`src/rtl/fifo_pkg.sv`:
```
// Shared types and helpers for the FIFO read-side packer.
package fifo_pkg;

  typedef enum logic [0:0] {
    ST_FILL  = 1'b0,
    ST_FLUSH = 1'b1
  } packer_state_t;

  localparam int unsigned KEEP_MAX = 32;

  // Thermometer mask with the low 'cnt' bits set; callers size-cast to their lane count.
  function automatic logic [KEEP_MAX-1:0] keep_from_count(input int unsigned cnt);
    logic [KEEP_MAX-1:0] mask;
    mask = {KEEP_MAX{1'b0}};
    for (int unsigned i = 0; i < KEEP_MAX; i++) begin
      mask[i] = (i < cnt);
    end
    return mask;
  endfunction

endpackage

```
`src/rtl/fifo_rd_packer.sv`:
```
// Pops narrow words from a first-word-fall-through FIFO and packs RATIO of them
// into one wide valid/ready word; flush emits a partial word with lane-valid flags.
module fifo_rd_packer
  import fifo_pkg::*;
#(
  parameter int WIDTH = 8,
  parameter int RATIO = 4
) (
  input  logic                   clk,
  input  logic                   reset,
  input  logic [WIDTH-1:0]       fifo_dout,
  input  logic                   fifo_empty,
  output logic                   fifo_rd_en,
  input  logic                   flush,
  output logic [WIDTH*RATIO-1:0] m_data,
  output logic [RATIO-1:0]       m_keep,
  output logic                   m_valid,
  input  logic                   m_ready
);

  localparam int CW = $clog2(RATIO);

  logic [CW-1:0]          cnt_r;
  logic [WIDTH*RATIO-1:0] acc_r;
  packer_state_t          state_r;

  logic                   out_free_s;
  logic                   last_lane_s;
  logic                   pop_s;
  logic [RATIO-1:0]       keep_part_s;

  // Pop decision: only the last-lane pop waits for the output register to free up.
  always_comb begin
    out_free_s  = ~m_valid | m_ready;
    last_lane_s = (cnt_r == CW'(RATIO-1));
    pop_s       = reset & ~fifo_empty & (state_r == ST_FILL) & ~(last_lane_s & ~out_free_s);
    keep_part_s = RATIO'(keep_from_count(32'(cnt_r)));
    fifo_rd_en  = pop_s;
  end

  // Lane accumulation, output register and FILL/FLUSH sequencing.
  always_ff @(posedge clk or negedge reset) begin
    if (!reset) begin
      cnt_r   <= {CW{1'b0}};
      acc_r   <= {(WIDTH*RATIO){1'b0}};
      state_r <= ST_FILL;
      m_data  <= {(WIDTH*RATIO){1'b0}};
      m_keep  <= {RATIO{1'b0}};
      m_valid <= 1'b0;
    end else begin
      if (m_valid && m_ready) begin
        m_valid <= 1'b0;
      end
      case (state_r)
        ST_FILL: begin
          if (pop_s) begin
            if (last_lane_s) begin
              // Completing pop bypasses the accumulator into the top lane.
              m_data  <= {fifo_dout, acc_r[WIDTH*(RATIO-1)-1:0]};
              m_keep  <= {RATIO{1'b1}};
              m_valid <= 1'b1;
              cnt_r   <= {CW{1'b0}};
              acc_r   <= {(WIDTH*RATIO){1'b0}};
            end else begin
              for (int i = 0; i < RATIO; i++) begin
                if (cnt_r == CW'(i)) begin
                  acc_r[i*WIDTH +: WIDTH] <= fifo_dout;
                end
              end
              cnt_r <= cnt_r + CW'(1);
              if (flush && (cnt_r != {CW{1'b0}})) begin
                state_r <= ST_FLUSH;
              end
            end
          end else if (flush && (cnt_r != {CW{1'b0}})) begin
            state_r <= ST_FLUSH;
          end
        end
        ST_FLUSH: begin
          if (out_free_s) begin
            m_data  <= acc_r;
            m_keep  <= keep_part_s;
            m_valid <= 1'b1;
            cnt_r   <= {CW{1'b0}};
            acc_r   <= {(WIDTH*RATIO){1'b0}};
            state_r <= ST_FILL;
          end
        end
        default: begin
          state_r <= ST_FILL;
        end
      endcase
    end
  end

endmodule

```
`config.mk`:
```
export PLATFORM = ihp-sg13g2
export DESIGN_NAME = fifo_rd_packer
export DESIGN_NICKNAME = d
export VERILOG_FILES = /design/src/rtl/fifo_pkg.sv /design/src/rtl/fifo_rd_packer.sv
export SDC_FILE = /design/constraint.sdc
export NUM_CORES = 1
export LEC_CHECK = 0
export BUFFER_PORTS_ARGS = -buffer_cell sg13g2_buf_2
export CAP_MARGIN = 30
export CELL_PAD_IN_SITES_DETAIL_PLACEMENT = 0
export CELL_PAD_IN_SITES_GLOBAL_PLACEMENT = 2
export CORE_MARGIN = 25
export CORE_UTILIZATION = 39
export CTS_CLUSTER_SIZE = 7
export DETAILED_ROUTE_END_ITERATION = 16
export PLACE_DENSITY_LB_ADDON = 0.1
export RECOVER_POWER = 50
export REMOVE_ABC_BUFFERS = 1
export SYNTH_ARGS = -nofsm -noshare
export SYNTH_HDL_FRONTEND = slang
export SYNTH_SLANG_ARGS = --single-unit
```
`constraint.sdc`:
```
create_clock -name clk -period 1.3 [get_ports clk]
set_clock_uncertainty 0.05 [all_clocks]
set_input_delay 0.26 -clock clk [delete_from_list [all_inputs] [get_ports clk]]
set_output_delay 0.26 -clock clk [all_outputs]
set_load 0.02 [all_outputs]
```
==> results of run 1 <==
registers in the layout, indices dropped and copies added, names as in the netlist:
signal   count
m_data      32
acc_r       24
m_keep       4
cnt_r        2
m_valid      1
state_r      1
logic make-up after synthesis:
logic type | after synthesis | synth area share
AND/OR/NAND/NOR | 67 | 0.1127
flip-flops | 64 | 0.6163
AO/OA/AOI/OAI | 40 | 0.07274
multiplexers | 32 | 0.1145
buffers and inverters | 31 | 0.07810
XOR/XNOR | 2 | 0.005706
per-layer routing:
layer / vias to the layer above / part of all wire
Metal3: 4 / 0.45
Metal2: 829 / 0.55
Metal5: - / 0
Metal4: 0 / 0.0037
Metal1: 1030 / -
critical path: stages (launching register included):
cell      delay (ps)
dfrbpq_1         200
buf_1            120
nor3_1           120
buf_2            130
power by group through the flow:
stage	clock network, uW	registers (uW)	logic (uW)
2_1_floorplan	0	4060	913
3_3_place_gp	0	3880	1920
3_5_place_dp	0	3890	1910
4_1_cts	1490	3860	1920
5_1_grt	1580	3920	2050
6_report	1460	3840	1860
cells in the mapped netlist, drive strengths merged:
cell	number
a21o	1
a21oi	5
a22oi	2
and2	1
buf	13
dfrbpq	64
inv	18
mux2	32
nand2	32
nand2b	11
nand3	1
nand3b	2
nand4	1
nor2	11
nor2b	2
nor3	3
nor4	1
o21ai	32
or2	1
or3	1
xnor2	1
xor2	1
worst max-delay path by stage:
stage                           from         end  slack, ps  cells past startpoint
after global placement         reset   m_data[5]         60                      4
after floorplan           fifo_empty  m_data[10]       -360                      4
after CTS                   cnt_r[0]  fifo_rd_en          4                      4
after global routing        cnt_r[1]  fifo_rd_en         20                      4
after detailed placement  fifo_empty  m_data[17]         40                      7
final                        state_r  fifo_rd_en        100                      3
final cells by class:
type / count / area [sq um]
multi-input combinational: 141 / 1555
clock buffer: 17 / 391.9
fill: 738 / 6490
inverter: 18 / 97.98
sequential: 64 / 3135
timing repair buffer: 87 / 800.2
stage by stage:
stage | area (sq um) | utilization | hold slack (ps) | instances | setup TNS, ps
2_1_floorplan | 4788 | - | 218.3 | 223 | -11620
3_3_place_gp | 5599 | 0.4490 | 226.8 | 308 | 0
3_5_place_dp | 5599 | 0.4490 | 236.4 | 308 | 0
4_1_cts | 5984 | 0.4798 | 36.43 | 324 | 0
5_1_grt | 5980 | 0.4796 | 35.84 | 327 | 0
6_report | 5980 | 0.4796 | 53.58 | 327 | 0
repair_timing:
action	4_1_cts	5_1_grt
setup buffers	0	3
endpoints found under the hold margin	0	0
hold buffers	0	0
endpoints found under the setup margin	1	1
cloned	0	0
==> flow_summary_export.csv, run 1 <==
group,metric,value,unit
min_path,whs_path_depth,3,
setup_path,cp.required,990,ps
setup_path,cp-end-kind,"primary output",
sta,tightest_slew,283.1,ps
yosys,syn_area,0.005088,sq mm
yosys,syn_area_per_cell,21.56,sq um
clock_tree,cts_max_level,4,
pwr,intPower,5525,uW
finish,nets,342,
sta,slew_viol_final,0,
finish,layout-drive-gt1-share,0.2080,
min_path,hold_end,"m_data[24]",
yosys,synth.distinct_cells,30,
route,drt_iter0_drc,68,
run_status,outcome,"complete, but fails checks",
setup_path,rrSetupSlack,150,ps
floorplan,die_area,0.02697,sq mm
yosys,synthCells,236,
clock_tree,cts_sinks,64,
global_route,grt.total_usage,0.04904,
global_route,grt_max_degree,17,
setup_path,crit_arrival,890,ps
global_route,grt_overflow,0,
route,drc,0,
clock_tree,cts_tree,"done",
route,wl_per_cell,27.20,um
floorplan,die_w,164.2,um
pwr,clock_power_share,0.204,
sta,setup_viol,0,
sta,slew_headroom,0.8871,
placed_design,place.gp.congestion,0.5244,
route,firstDrtPassIters,4,
run_status,violations,"max-fanout violations",
yosys,yosys.area.top_type,"dfrbpq_1",
floorplan,nWellTaps,0,
route,vias,1863,
floorplan,die-height,164.2,um
route,vias_per_cell,5.697,
placed_design,dpl_worst_slack,36.51,ps
global_route,metal3_usage,0.07932,
sta,finalCritPeriodShare,0.9261,
global_route,antenna_found_initial,0,
clock_tree,cts_inserted_buffers,17,
placed_design,port_buffers,50,
sta,rsz0062_at_grt,"false",
run,cap_viol_max_count,0,
setup_path,ff2ff_path_depth,6,
setup_path,path_class,"flip-flop to primary output",
min_path,hp-start,"fifo_dout[0]",
route,wl_metal4,33,um
pwr,p_sw,1635,uW
floorplan,rows,29,
floorplan,initial_core_util,0.4080,
global_route,grt_pass1_wl,14130,um
clock_tree,ctsResizeCount,0,
route,ant_nets,0,
global_route,busiest_layer,"Metal2",
placed_design,dpl.hpwl,6925,um
finish,syn_to_final_growth,17.55,%
finish,layout_common_cells,"64 x dfrbpq_1, 42 x buf_1, 39 x buf_2",
global_route,use_metal4,0,
yosys,ys_seq_area_frac,0.6163,
pwr,switching_share,0.2283,
global_route,grt_pass1_vias,2125,
clock_tree,cts_buffer_depth,2,
sta,fmax,830.6,MHz
min_path,hold_path_class,"input port to flip-flop",
clock_tree,clk_latency,330,ps
pwr,p_per_area,1197,mW/mm^2
route,metal2_length,4850,um
finish,antenna_cells,0,
sta,drv_fanout,1,
yosys,synth_area_leaders,"dfrbpq_1 62%, mux2_1 11%, o21ai_1 5.7%, nand2_1 4.4%, buf_16 3.6%",
setup_path,cp-start-kind,"flip-flop",
yosys,yosys_warnings,1,
pwr,p_seq_frac,0.537,
floorplan,core-area,0.01247,sq mm
pwr,power.total,7160,uW
global_route,grtUsagemetal2,0.1213,
pwr,ir_drop,7.892,mV
setup_path,regToRegEndpoint,"m_data[17]",
pwr,p_leak,0.4373,uW
yosys,ys_ff_latch,64,
finish,final_common_cell,"dfrbpq_1",
sta,fin_crit,1204,ps
setup_path,worstReg2RegStart,"cnt_r[0]",
sta,setup_slack,96.02,ps
clock_tree,cts.clk_slew.worst_paths,30,ps
route,wirelength,8895,um
yosys,yosysTopAreaCellShare,0.6163,
route,route.metal3.wl,4010,um
floorplan,ios,51,
clock_tree,root_buffer,"buf_4",
setup_path,crit_fanout,5,
pwr,p_comb_frac,0.260,
sta,hold_viol_final,0,
Power figures use the tool's default switching activity.
==> run 2: changes to the inputs <==
Clock period 1.3 ns to 1.2 ns, I/O delays scaled along.
==> flow_summary_export.csv, run 2 (synthesis gave the netlist of run 1 again) <==
group,metric,value,unit
sta,tightest_slew,235.6,ps
sta,fin_crit,1119,ps
route,wl_per_cell,27.69,um
finish,largest_reg_flops,32,
finish,top_regs,"m_data: 32 flops, acc_r: 24 flops, m_keep: 4 flops",
finish,final_cells,334,
clock_tree,cts_sinks,64,
sta,drv_fanout,1,
floorplan,die_area,0.02697,sq mm
sta,slew_viol_final,0,
min_path,hold_path_class,"input port to flip-flop",
floorplan,die_w,164.2,um
sta,setup_viol,0,
clock_tree,root_buffer,"buf_4",
setup_path,crit_fanout,4,
finish,antenna_cells,0,
placed_design,dpl.hpwl,7144,um
global_route,grt_pass1_vias,2169,
placed_design,port_buffers,50,
finish,largest_register,"m_data",
min_path,whs_path_depth,3,
clock_tree,cts_inserted_buffers,17,
finish,syn_to_final_growth,20.15,%
placed_design,place.gp.congestion,0.5213,
global_route,antenna_found_initial,0,
clock_tree,cts_max_level,4,
sta,slew_headroom,0.9060,
global_route,grt_overflow,0,
run,cap_viol_max_count,0,
finish,layout_common_cells,"64 x dfrbpq_1, 48 x buf_1, 37 x buf_2",
sta,finalCritPeriodShare,0.9323,
finish,nets,349,
pwr,p_per_area,1289,mW/mm^2
floorplan,initial_core_util,0.4080,
setup_path,crit_arrival,830,ps
run_status,violations,"max-fanout violations",
route,vias_per_cell,5.674,
floorplan,die-height,164.2,um
floorplan,core-area,0.01247,sq mm
route,vias,1895,
clock_tree,hold_buffers,0,
pwr,p_leak,0.4324,uW
run_status,outcome,"complete, but fails checks",
sta,rsz0062_at_grt,"false",
placed_design,place_inst,315,
global_route,grt_pass1_wl,14520,um
route,drc,0,
pwr,ir_drop,34.99,mV
clock_tree,clk_latency,330,ps
route,ant_nets,0,
sta,fmax,893.9,MHz
setup_path,cp.required,910,ps
route,route.metal3.wl,4172,um
global_route,grt_max_degree,17,
setup_path,path_class,"flip-flop to primary output",
finish,utilization,0.4902,
placed_design,placed_area,0.005724,sq mm
floorplan,ios,51,
route,drt_iter0_drc,81,
sta,hold_viol_final,0,
setup_path,ff2ff_path_depth,6,
clock_tree,cts.clk_slew.worst_paths,30,ps
clock_tree,cts_tree,"done",
route,metal2_length,5037,um
floorplan,nWellTaps,0,
global_route,grt.total_usage,0.05009,
route,firstDrtPassIters,4,
finish,design_area,0.006113,sq mm
setup_path,cp-start-kind,"flip-flop",
route,wl_metal4,39,um
floorplan,rows,29,
finish,layout-drive-gt1-share,0.2126,
route,wirelength,9249,um
finish,final_common_cell,"dfrbpq_1",
clock_tree,cts_buffer_depth,2,
setup_path,cp-end-kind,"primary output",
[run 2: cell count changes in the layout (fill, tap and decap cells not counted), sizes merged]
cell,delta
buf,+7
[run 2: final cells by class]
class / count / area, sq um
sequential: 64 / 3135
clock buffer: 17 / 391.9
timing repair buffer: 94 / 921.7
inverter: 18 / 97.98
multi-input combinational: 141 / 1566
fill: 730 / 6358
[run 2: power by group]
| part | switching [uW] | internal [uW] |
|---|---|---|
| Combinational | 1010 | 1140 |
| Sequential | 233 | 3930 |
| Clock | 570 | 1000 |
| Total | 1810 | 6070 |
[run 2: path summary, 6_finish.rpt]
| check | start | slack (ps) | end |
|---|---|---|---|
| worst max-delay path | cnt_r[1] | 80 | fifo_rd_en |
| worst min-delay path | fifo_dout[5] | 40 | m_data[29] |
| worst max register to register | cnt_r[1] | 120 | m_data[4] |
| worst min register to register | m_keep[1] | 240 | m_keep[1] |
| max in group asynchronous | reset | 280 | m_data[7] |
| min in group asynchronous | reset | 270 | cnt_r[1] |
[run 2: per-layer routing]
layer | share of wire | track usage
Metal2 | 0.54 | 0.1251
Metal3 | 0.45 | 0.08011
Metal4 | 0.0042 | 0
Metal5 | 0 | 0
[run 2: worst max-delay path, stage by stage (launching register included)]
cell and delay [ps]:
dfrbpq_1 190, nand2_2 80, nor2_2 80, nor3_2 50, buf_2 100
[run 2: metrics by stage]
stage               setup TNS (ps)  worst slack (ps)  total power, uW  hold WS [ps]
floorplan                   -14900            -439.5             5391         218.3
global placement                 0             4.487             6397         229.0
detailed placement               0             7.639             6407         231.5
CTS                              0             24.02             8003         29.84
global route                     0             10.03             8296         18.85
finish                           0             81.27             7882         41.43
[run 2: repair_timing]
action	CTS	global route
endpoints found under the setup margin	1	1
resized for setup	0	3
cloned	0	0
setup buffers	3	0
==> run 3: changes to the inputs <==
Settings changed: ABC_AREA set to 1, CTS_BUF_LIST set to sg13g2_buf_8.
==> flow_summary_export.csv, run 3 <==
group,metric,value,unit
run_status,outcome,"complete, but fails checks",
run_status,violations,"max-fanout violations",
yosys,ys_seq_area_frac,0.5898,
clock_tree,cts.clk_slew.worst_paths,30,ps
sta,fmax,885.6,MHz
pwr,intPower,6068,uW
setup_path,cp.required,910,ps
route,ant_nets,0,
yosys,yosysMostFrequentCell,"nand2_1",
sta,slew_headroom,0.9016,
sta,fin_hold_ws,141.1,ps
floorplan,rows,30,
pwr,p_sw,2363,uW
pwr,clock_power_share,0.188,
yosys,yosysTopAreaCellShare,0.5898,
run,cap_viol_max_count,0,
global_route,antenna_found_initial,0,
pwr,p_per_area,1331,mW/mm^2
clock_tree,cts_tree,"done",
route,wirelength,9835,um
floorplan,die_w,166.8,um
sta,rsz0062_at_grt,"true",
global_route,grt.total_usage,0.05061,
floorplan,die-height,166.8,um
sta,setup_slack,70.76,ps
finish,antenna_cells,0,
pwr,p_seq_frac,0.507,
clock_tree,cts_inserted_buffers,17,
pwr,power.total,8431,uW
finish,final_common_cell,"nand2_1",
placed_design,port_buffers,50,
clock_tree,clk_latency,220,ps
clock_tree,cts_sinks,64,
finish,layout_common_cells,"100 x nand2_1, 63 x buf_1, 61 x dfrbpq_1",
finish,largest_reg_flops,32,
sta,hold_viol_final,0,
floorplan,nWellTaps,0,
clock_tree,cts_max_level,4,
sta,setup_viol,0,
finish,syn_to_final_growth,19.15,%
placed_design,dpl_worst_slack,14.48,ps
setup_path,cp-start-kind,"flip-flop",
yosys,synthCells,300,
pwr,p_comb_frac,0.304,
sta,drv_fanout,1,
setup_path,path_class,"flip-flop to primary output",
route,vias_per_cell,5.358,
global_route,grt_max_degree,17,
sta,slew_viol_final,0,
yosys,synth_ff_type,"dfrbpq_1",
yosys,yosys.area.top_type,"dfrbpq_1",
finish,layout-drive-gt1-share,0.2544,
sta,tightest_slew,246.7,ps
floorplan,ios,51,
global_route,grt_pass1_vias,2423,
yosys,synth_area_leaders,"dfrbpq_1 59%, nand2_1 14%, nand3_1 8.9%, nand2_2 8.0%, buf_16 2.6%",
finish,design_area,0.006334,sq mm
finish,largest_register,"m_data",
floorplan,core-area,0.01317,sq mm
setup_path,crit_arrival,840,ps
yosys,ys_ff_latch,64,
route,drc,0,
placed_design,place.gp.congestion,0.4798,
floorplan,die_area,0.02781,sq mm
route,wl_per_cell,24.77,um
min_path,hold_path_class,"input port to flip-flop",
clock_tree,cts_buffer_depth,2,
yosys,syn_area_per_cell,17.72,sq um
sta,fin_crit,1129,ps
pwr,p_leak,0.4538,uW
yosys,yosys_warnings,1,
setup_path,crit_fanout,4,
global_route,grt_pass1_wl,15610,um
yosys,synth.distinct_cells,17,
yosys,synth_common_cells,"100 x nand2_1, 64 x dfrbpq_1, 52 x nand3_1",
finish,nets,412,
placed_design,dpl.hpwl,7764,um
setup_path,cp-end-kind,"primary output",
sta,finalCritPeriodShare,0.9410,
clock_tree,root_buffer,"buf_8",
finish,top_regs,"m_data: 32 flops, acc_r: 24 flops, m_keep: 4 flops",
route,vias,2127,
yosys,syn_area,0.005316,sq mm
finish,utilization,0.4809,
pwr,switching_share,0.2803,
floorplan,initial_core_util,0.4036,
route,firstDrtPassIters,4,
route,drt_iter0_drc,60,
pwr,ir_drop,15.25,mV
global_route,grt_overflow,0,
placed_design,placed_area,0.005946,sq mm
==> run 3: final cells by class <==
cell class                 count  area [sq um]
fill                         835          6838
inverter                       8         47.17
sequential                    64          3141
clock buffer                  17         401.0
timing repair buffer          96         914.5
multi-input combinational    212          1831
==> run 3: cells by family after synthesis <==
group / synth area share
DFF: 0.5898
buffers and inverters: 0.06860
AOI/OAI and AO/OA: 0.005119
and+or+nand+nor: 0.3365
==> run 3: worst paths after layout <==
path,startpoint,to,slack [ps],depth (start not counted)
setup / recovery,state_r,fifo_rd_en,70,5
hold / removal,fifo_dout[1],m_data[25],140,3
hold reg to reg,m_data[16],m_data[16],230,2
setup reg to reg,cnt_r[0],acc_r[1],90,6
min in group asynchronous,reset,m_data[31],390,2
max in group asynchronous,reset,m_data[14],190,4
==> run 3: worst max-delay path: stages, from the launching register on <==
cell	delay, ps
dfrbpq_2	200
nor3_2	110
nand2_2	80
buf_2	90
inv_1	30
buf_2	90
==> run 3: power groups by stage <==
| stage | registers (uW) | clock network [uW] | logic (uW) |
|---|---|---|---|
| after floorplan | 4500 | 0 | 1120 |
| after global placement | 4290 | 0 | 2640 |
| after detailed placement | 4310 | 0 | 2650 |
| after CTS | 4290 | 1630 | 2670 |
| after global routing | 4350 | 1720 | 2880 |
| final | 4280 | 1590 | 2570 |
==> run 3: routing by layer <==
metal	vias up	global-route usage	wire, um
Metal5	-	0	0
Metal4	0	0	36
Metal3	10	0.08238	4420
Metal2	917	0.1245	5378
Metal1	1200	-	-
==> run 3: timing repair <==
action	CTS	global route
pin swaps	0	1
endpoints found under the setup margin	1	17
setup buffers	1	1
gates resized for setup	2	9
hold buffers	0	0
hold endpoints to repair	0	0
==> run 3: metrics by stage <==
stage               instances  setup TNS (ps)
floorplan                 284          -19920
global placement          378               0
detailed placement        378               0
CTS                       396               0
global route              397          -112.1
finish                    397               0
